[src/rtl/gray_count_monitor.sv]
// gray_count_monitor
//   Registers the Gray code produced by the free-running gray_counter,
//   decodes it to binary over a two-stage pipeline and checks that every new
//   value is a hold or a +1 step (mod 2^DATA_WIDTH). Illegal steps raise a
//   one-cycle step_err pulse, set err_sticky and bump a saturating err_count.
//
//   Optional feature macro: GRAY_MON_SYNC_EN
//     Adds a two-flop synchronizer ahead of stage 0 for a gray_in that comes
//     from another clock domain. Latency grows to 4 cycles and the FSM gains
//     two fill states.
//
//   Ports
//     clk         rising-edge clock, shared with gray_counter
//     reset       synchronous, active-high reset
//     gray_in     Gray code sampled every cycle
//     clr_err     synchronous clear of err_sticky / err_count
//     bin_out     decoded binary value (registered)
//     bin_valid   bin_out holds a decoded sample
//     step_err    one-cycle pulse, aligned with the offending bin_out
//     err_sticky  set on any step error, held until clr_err or reset
//     err_count   saturating count of step errors
//
//   State   | meaning
//   --------+-----------------------------------------------------------
//   EMPTY   | just out of reset, nothing valid in the pipeline
//   FILL1   | (sync build) first synchronizer flop holds a post-reset sample
//   FILL2   | (sync build) second synchronizer flop holds a post-reset sample
//   PRIMED  | g_q holds a valid sample; next edge loads the first bin_out
//   TRACK   | bin_out valid, every new value is step-checked

module gray_count_monitor #(
    parameter int DATA_WIDTH    = 4,
    parameter int ERR_CNT_WIDTH = 8
) (
    input  logic                     clk,
    input  logic                     reset,
    input  logic [DATA_WIDTH-1:0]    gray_in,
    input  logic                     clr_err,
    output logic [DATA_WIDTH-1:0]    bin_out,
    output logic                     bin_valid,
    output logic                     step_err,
    output logic                     err_sticky,
    output logic [ERR_CNT_WIDTH-1:0] err_count
);

`ifdef GRAY_MON_SYNC_EN
    typedef enum logic [2:0] {EMPTY, FILL1, FILL2, PRIMED, TRACK} state_t;
`else
    typedef enum logic [1:0] {EMPTY, PRIMED, TRACK} state_t;
`endif

    state_t                state;
    logic [DATA_WIDTH-1:0] g_q;
    logic [DATA_WIDTH-1:0] g_src;
    logic [DATA_WIDTH-1:0] b_next;
    logic [DATA_WIDTH-1:0] delta;
    logic                  bad_step;

`ifdef GRAY_MON_SYNC_EN
    logic [DATA_WIDTH-1:0] sync1;
    logic [DATA_WIDTH-1:0] sync2;

    always_ff @(posedge clk) begin
        if (reset) begin
            sync1 <= '0;
            sync2 <= '0;
        end else begin
            sync1 <= gray_in;
            sync2 <= sync1;
        end
    end

    assign g_src = sync2;
`else
    assign g_src = gray_in;
`endif

    function automatic logic [DATA_WIDTH-1:0] gray2bin(input logic [DATA_WIDTH-1:0] g);
        logic [DATA_WIDTH-1:0] b;
        b[DATA_WIDTH-1] = g[DATA_WIDTH-1];
        for (int i = DATA_WIDTH-2; i >= 0; i--) begin
            b[i] = b[i+1] ^ g[i];
        end
        return b;
    endfunction

    assign b_next = gray2bin(g_q);
    // Modular subtraction: wrap from all-ones to zero yields delta = 1.
    assign delta    = b_next - bin_out;
    assign bad_step = (state == TRACK) && (delta > DATA_WIDTH'(1));

    always_ff @(posedge clk) begin
        if (reset) begin
            state      <= EMPTY;
            g_q        <= '0;
            bin_out    <= '0;
            bin_valid  <= 1'b0;
            step_err   <= 1'b0;
            err_sticky <= 1'b0;
            err_count  <= '0;
        end else begin
            g_q      <= g_src;
            step_err <= 1'b0;

            case (state)
`ifdef GRAY_MON_SYNC_EN
                EMPTY:  state <= FILL1;
                FILL1:  state <= FILL2;
                FILL2:  state <= PRIMED;
`else
                EMPTY:  state <= PRIMED;
`endif
                PRIMED: begin
                    // First sample after reset is loaded without a step check.
                    bin_out   <= b_next;
                    bin_valid <= 1'b1;
                    state     <= TRACK;
                end
                TRACK: begin
                    bin_out  <= b_next;
                    step_err <= bad_step;
                end
                default: state <= EMPTY;
            endcase

            // An error arriving together with clr_err wins: the clear is
            // applied first, then the new error is counted.
            if (bad_step) begin
                err_sticky <= 1'b1;
                if (clr_err) begin
                    err_count <= ERR_CNT_WIDTH'(1);
                end else if (err_count != '1) begin
                    err_count <= err_count + ERR_CNT_WIDTH'(1);
                end
            end else if (clr_err) begin
                err_sticky <= 1'b0;
                err_count  <= '0;
            end
        end
    end

endmodule

[config.mk]
export PLATFORM = asap7
export DESIGN_NAME = gray_count_monitor
export DESIGN_NICKNAME = d
export VERILOG_FILES = /design/src/rtl/gray_count_monitor.sv
export SDC_FILE = /design/constraint.sdc
export NUM_CORES = 1
export LEC_CHECK = 0
export ABC_AREA = 1
export BUFFER_PORTS_ARGS = -buffer_cell BUFx2_ASAP7_75t_R
export CAP_MARGIN = 20
export CORE_MARGIN = 1
export CORE_UTILIZATION = 40
export CORNER = TC
export CTS_BUF_LIST = BUFx16f_ASAP7_75t_R
export CTS_CLUSTER_SIZE = 8
export DETAILED_ROUTE_END_ITERATION = 16
export PLACE_DENSITY_LB_ADDON = 0.3
export SYNTH_ARGS = -nofsm -noshare
export SYNTH_HDL_FRONTEND = slang
export SYNTH_SLANG_ARGS = --single-unit
[constraint.sdc]
# times in ps, capacitances in fF
create_clock -name clk -period 480 [get_ports clk]
set_clock_uncertainty 10 [all_clocks]
set_input_delay 96 -clock clk [delete_from_list [all_inputs] [get_ports clk]]
set_output_delay 96 -clock clk [all_outputs]
set_load 2 [all_outputs]
==> results of run 1 <==
critical path, cell delays in order, from the launching register on:
cell,delay (ps)
DFFHQNx1,73
XOR2x2,47
NAND2x1,28
AOI21x1,29
AOI21x1,26
OAI21x1,20
XOR2x2,31
AOI21x1,41
NAND3x1,19
AOI21x1,15
metal layers:
metal,up-vias,global-route usage [%]
M1,524,-
M5,0,1.77
M4,16,1.90
M7,-,0
M2,640,9.94
M3,47,11.0
M6,0,0
power groups by stage:
stage                     Sequential, mW  Clock, mW  Combinational, mW
after floorplan                   0.0617          0             0.0413
after global placement            0.0623          0             0.0469
after detailed placement          0.0623          0             0.0472
after CTS                         0.0612     0.0635             0.0473
after global routing              0.0613     0.0656             0.0494
final                             0.0611     0.0633             0.0470
metrics by stage:
| step | cells | hold slack (ps) | util [%] | power [mW] | worst slack (ps) |
|---|---|---|---|---|---|
| 3_5_place_dp | 220 | 42.6 | 47.0 | 0.109 | 121 |
| 2_1_floorplan | 152 | 40.5 | - | 0.103 | 144 |
| 6_report | 224 | 43.2 | 49.2 | 0.171 | 124 |
| 4_1_cts | 224 | 43.4 | 49.2 | 0.172 | 125 |
| 5_1_grt | 224 | 44.1 | 49.2 | 0.176 | 112 |
| 3_3_place_gp | 220 | 42.1 | 47.0 | 0.109 | 125 |
kinds of logic after synthesis:
| family | Yosys count |
|---|---|
| simple gates | 54 |
| buf+inv | 31 |
| compound gates | 37 |
| flops | 21 |
| xor+xnor | 9 |
synthesized netlist by cell type:
cell	n	area share (%)
NAND2x1	7	3.2
OA211x2	1	0.61
NAND2x2	2	1.5
AO21x1	5	2.3
AND2x2	9	4.1
XNOR2x2	2	1.7
AND3x1	6	2.8
OA21x2	5	2.7
BUFx2	2	0.77
BUFx6f	1	0.77
NOR2x1	16	7.3
INVx1	26	6.0
NOR3x1	3	2.5
AO21x2	1	0.54
NAND3x1	9	7.6
AOI21x1	11	6.7
XOR2x2	7	5.9
NOR2x2	2	1.5
OAI21x1	14	8.6
DFFHQNx1	21	32
INVx4	1	0.46
INVx2	1	0.31
final cells by class:
class                   count  area, sq um  area share [%]
clock buffers               3        0.962            4.23
clock inverters             1       0.0437           0.192
inverters                  28         1.28            5.64
well taps                  50         1.46            6.41
repair buffers             21         1.53            6.73
multi-input cells         100         11.4            49.9
flip-flops and latches     21         6.12            26.9
final timing paths:
| kind | end | slack [ps] | cells after the start |
|---|---|---|---|
| setup / recovery | err_count[2] | 124 | 9 |
| hold / removal | err_count[3] | 43 | 1 |
| setup reg to reg | err_count[2] | 124 | 9 |
| hold reg to reg | err_count[3] | 43 | 1 |
sequential cells by signal, indices dropped and copies added, names as in the netlist:
signal / count
err_count: 8
err_sticky: 1
state: 2
step_err: 1
g_q: 4
bin_valid: 1
bin_out: 4
==> results by group, run 1 <==
Floorplanning
  • Starting Density: 41.2%
  • Ports: 22
  • Core area: 46.3 sq um
  • Die Y: 8.90 um
  • Die W: 8.90 um
  • # rows: 25
  • Total Die Area: 79.2 sq um

Clock network
  • Hold_buf cts: 0
  • Clock Latency Late Sink: 36 ps
  • Clock Tree Buf Depth: 2
  • Clock tree from TritonCTS: built
  • CTS Buf Count: 3
  • Post-CTS sizing: 0
  • Root Driver: BUFx16f
  • H-tree Lvls: 1
  • Clock-pin transition on the worst setup and hold timing paths: 11 ps
  • Post-CTS setup buffer count: 0
  • Clock Sinks: 21

Critical path
  • Crit path DAT: 369 ps
  • Worst Setup SP: g_q[3]
  • Worst Setup Path Type: register to register
  • Worst flop-to-flop path startpoint: g_q[3]
  • CP Capture Type: register
  • CP max FO: 6
  • Crit path required time: 493 ps
  • CP startpoint kind: register

Timing
  • Fmax: 2810 MHz
  • Final worst-path cycle share: 74.2%
  • Crit path time final: 356 ps
  • Slew HR: 57.1%
  • Worst slew pin tran: 137 ps
  • Final setup violation count: 0
  • Final hold viol count: 0
  • RSZ-0062 raised after global routing: false
  • Fin Setup TNS: 0 ps
  • Fin. max-slew vios: 0

Synth
  • XOR/XNOR Fraction of Synth Area: 7.57%
  • Largest family of logic cells by synthesized area: simple AND/OR/NAND/NOR gates
  • Number of synthesized register bits: 21
  • Synth cell types: 22
  • Adder-cell share of the synthesized area: 0%
  • Syn_nets: 159
  • Register area share after synthesis: 32.1%
  • Synth Cell Area: 19.1 sq um
  • Post-synthesis compound-gate area fraction: 21.4%
  • Gate Count Post-Synth: 152
  • Synth warn: 1
  • Avg Cell Area, Syn: 0.125 sq um
  • Simple-gate area share of the yosys netlist: 30.6%

Routing
  • Max Used Layer: M5
  • Drt total wl: 296 um
  • Routed Antenna Nets: 0
  • Vias: 1227
  • Detailed-routed wire length on M4: 17 um
  • DRC Markers: 0
  • Routed M3 length: 155 um
  • WL M2: 112 um
  • Drt initial violations: 12
  • Pre-antenna DRT Iters: 2
  • Routed length per instance: 1.32 um
  • Via density: 5.48

Min path
  • Hold_sp: err_count[3]
  • Min-Delay Path Class: register to register

Run status
  • Status: completed

Run
  • Max Cap Viol: 0

Power
  • Power density of the placed cells: 7530 mW/mm^2
  • Logic gate share of total power: 27.4%
  • Worst-case vdd ir drop: 2.68 mV
  • Clock network fraction of total power: 36.9%
  • LEAKAGE: 19.0 nW
  • Flop pwr share: 35.7%
  • Internal power: 0.120 mW
  • Sw power: 0.0515 mW
  • Sw Share: 30.1%

GRT
  • Grt total ovfl: 0
  • Largest net degree at the start of global routing: 15
  • GRT Overall Usage: 5.11%
  • First-pass GRT wire length: 511 um
  • Number of global-route vias before repair: 1238

Placed design
  • Routability Congestion: 0.483
  • Hpwl dp: 252 um
  • IO buf count: 21
  • DP Area: 21.8 sq um

Layout
  • Fraction of layout cells with a size suffix above 1: 31.6%
  • Most frequent cells in the layout: INVx1, DFFHQNx1, BUFx2
  • Area growth syn-to-layout: 19.4%
  • # diodes: 0
  • Commonest non-fill, non-tap cell in the layout: INVx1
  • Fillcell total: 243
  • Post-route cell area: 22.8 sq um
  • Nets: 182
(Power assumes the default switching activity.)
==> run 2, diff against run 1 <==
==> constraint.sdc (replaced) <==
# times in ps, capacitances in fF
create_clock -name clk -period 336 [get_ports clk]
set_clock_uncertainty 10 [all_clocks]
set_input_delay 67.2 -clock clk [delete_from_list [all_inputs] [get_ports clk]]
set_output_delay 67.2 -clock clk [all_outputs]
set_load 2 [all_outputs]
==> results by group, run 2 (synthesis gave the netlist of run 1 again) <==
Critical path
  • Worst flop-to-flop path startpoint: g_q[3] (unchanged)
  • Most common cell on crit path: OAI21x1 (was AOI21x1)
  • CP Capture Type: register (unchanged)
  • R2R depth: 12 (was 9)
  • Crit path DAT: 354 ps (was 369 ps)
  • Reg2reg end: err_count[0] (was err_count[2])
  • Largest stage delay, worst path: 61 ps (was 73 ps)
  • Critical Path, Cell by Cell: BUFx3 -> XNOR2x2 -> NAND2x2 -> AOI21x1 -> OAI21x1 -> NOR3x1 -> NOR2x2 -> OAI21x1 -> NAND3x1 -> BUFx3 -> OAI21x1 -> NOR2x1 (was XOR2x2 -> NAND2x1 -> AOI21x1 -> AOI21x1 -> OAI21x1 -> XOR2x2 -> AOI21x1 -> NAND3x1 -> AOI21x1)
  • Reg2reg setup slack: -5 ps (was 124 ps)
  • CP startpoint kind: register (unchanged)
  • CP endpoint: err_count[0] (was err_count[2])
  • CP max FO: 4 (was 6)
  • Slowest-stage cell, CP: DFFHQNx1 (unchanged)
  • Crit path required time: 349 ps (was 493 ps)
  • Worst Setup SP: g_q[3] (unchanged)
  • Worst Setup Path Type: register to register (unchanged)

Timing
  • Fin. max-slew vios: 0 (unchanged)
  • Hold_ws: 41.1 ps (was 43.2 ps)
  • Slew HR: 56.5% (was 57.1%)
  • Worst slew pin tran: 139 ps (was 137 ps)
  • Crit path time final: 341 ps (was 356 ps)
  • Worst setup margin: -4.85 ps (was 124 ps)
  • RSZ-0062 raised after global routing: true (was false)
  • Fmax: 2930 MHz (was 2810 MHz)
  • Final setup violation count: 1 (was 0)
  • Final worst-path cycle share: 101% (was 74.2%)
  • Final hold viol count: 0 (unchanged)

Layout
  • Max FFs per register: 8 (unchanged)
  • Area growth syn-to-layout: 27.9% (was 19.4%)
  • Post-route cell area: 24.4 sq um (was 22.8 sq um)
  • Largest Register: err_count (unchanged)
  • # diodes: 0 (unchanged)
  • Largest regs: err_count: 8 flops, bin_out: 4 flops, g_q: 4 flops (unchanged)
  • Commonest non-fill, non-tap cell in the layout: INVx1 (unchanged)
  • Most frequent cells in the layout: INVx1, DFFHQNx1, BUFx2 (unchanged)
  • Nets: 197 (was 182)
  • Fraction of layout cells with a size suffix above 1: 38.6% (was 31.6%)

Routing
  • Vias: 1320 (was 1227)
  • DRC Markers: 0 (unchanged)
  • Routed length per instance: 1.33 um (was 1.32 um)
  • Drt total wl: 319 um (was 296 um)
  • Routed Antenna Nets: 0 (unchanged)
  • Via density: 5.52 (was 5.48)
  • Drt initial violations: 39 (was 12)
  • Pre-antenna DRT Iters: 2 (unchanged)

Floorplanning
  • Total Die Area: 79.2 sq um (unchanged)
  • Starting Density: 41.2% (unchanged)
  • Core area: 46.3 sq um (unchanged)
  • Die Y: 8.90 um (unchanged)
  • # rows: 25 (unchanged)
  • Ports: 22 (unchanged)
  • Die W: 8.90 um (unchanged)

Clock network
  • Clock Tree Buf Depth: 2 (unchanged)
  • Clock-pin transition on the worst setup and hold timing paths: 11 ps (about the same)
  • CTS Buf Count: 3 (unchanged)
  • Clock Latency Late Sink: 37 ps (was 36 ps)
  • Root Driver: BUFx16f (unchanged)
  • H-tree Lvls: 1 (unchanged)
  • Clock tree from TritonCTS: built (unchanged)
  • Clock Sinks: 21 (unchanged)

GRT
  • Grt total ovfl: 0 (unchanged)
  • Largest net degree at the start of global routing: 15 (unchanged)
  • GRT Overall Usage: 5.25% (was 5.11%)
  • First-pass GRT wire length: 533 um (was 511 um)
  • Number of global-route vias before repair: 1299 (was 1238)

Power
  • Logic gate share of total power: 30.4% (was 27.4%)
  • Internal power: 0.178 mW (was 0.120 mW)
  • Worst-case vdd ir drop: 2.90 mV (was 2.68 mV)
  • Sw power: 0.0761 mW (was 0.0515 mW)
  • Sw Share: 29.9% (was 30.1%)
  • LEAKAGE: 21.7 nW (was 19.0 nW)
  • Flop pwr share: 34.1% (was 35.7%)
  • Power density of the placed cells: 10400 mW/mm^2 (was 7530 mW/mm^2)
  • Clock network fraction of total power: 35.5% (was 36.9%)

Run status
  • Status: finished, violations left (was completed)
  • Failing checks: setup timing

Placed design
  • Routability Congestion: 0.485 (was 0.483)
  • IO buf count: 21 (unchanged)
  • DP Area: 22.9 sq um (was 21.8 sq um)
  • Hpwl dp: 265 um (was 252 um)

Min path
  • Min-Delay Path Class: input port to register (was register to register)

Run
  • Max Cap Viol: 0 (unchanged)
run 2: cell types whose count changed in the layout (fill, tap and decap cells not counted):
cell | before | now
BUFx3 | 0 | 13
BUFx6f | 0 | 2
NAND2x1 | 7 | 4
NAND2x2 | 2 | 5
run 2: power groups by stage:
| stage | logic, mW | registers (mW) | clock network (mW) |
|---|---|---|---|
| 2_1_floorplan | 0.0590 | 0.0881 | 0 |
| 3_3_place_gp | 0.0721 | 0.0883 | 0 |
| 3_5_place_dp | 0.0728 | 0.0885 | 0 |
| 4_1_cts | 0.0737 | 0.0867 | 0.0919 |
| 5_1_grt | 0.0806 | 0.0870 | 0.0927 |
| 6_report | 0.0773 | 0.0866 | 0.0904 |
run 2: how the worst min path moves through the flow:
stage                   end  slack, ps         start  cells past startpoint
5_1_grt              g_q[0]         42    gray_in[0]                      2
4_1_cts              g_q[1]         41    gray_in[1]                      2
3_3_place_gp   err_count[5]         42  err_count[5]                      1
6_report             g_q[0]         41    gray_in[0]                      2
3_5_place_dp   err_count[5]         42  err_count[5]                      1
2_1_floorplan  err_count[3]         40  err_count[3]                      1
run 2: metrics by stage:
stage	TNS, ps	power [mW]	setup WS [ps]	std cells	utilization [%]
2_1_floorplan	0	0.147	0.000944	152	-
3_3_place_gp	-35.6	0.160	-6.70	232	49.4
3_5_place_dp	-77.5	0.161	-12.5	232	49.4
4_1_cts	-7.65	0.252	-2.16	238	51.9
5_1_grt	-61.0	0.260	-17.3	239	52.6
6_report	-4.85	0.254	-4.85	239	52.6
run 2: critical path: cells and delay by family (launching register included):
family                    cells  cell delay (ps)
xor gates and xnor gates      1               42
AOI/OAI and AO/OA             4               61
DFF                           1               61
buffers and inverters         2               50
and+or+nand+nor               5              101
run 2: area by class of cell:
type,count,area [sq um]
timing repair buffer,36,2.96
inverter,28,1.28
clock buffer,3,0.962
clock inverter,1,0.0437
fill,238,21.9
multi-input combinational,100,11.5
sequential,21,6.12
tap,50,1.46
run 2: repair_timing:
item                                    in CTS  in global routing
pin swaps                                    0                  9
setup buffers                                2                  1
endpoints found under the setup margin       6                  8
hold buffers                                 0                  0
gates cloned                                 0                  0
resized for setup                            0                  3
run 2: per-layer routing:
layer | vias to the layer above | GRT usage [%] | routed length [um]
M1 | 554 | - | -
M2 | 710 | 11.0 | 131
M3 | 38 | 10.9 | 160
M4 | 18 | 1.74 | 15
M5 | 0 | 1.72 | 11
M6 | 0 | 0 | 0
M7 | - | 0 | 0
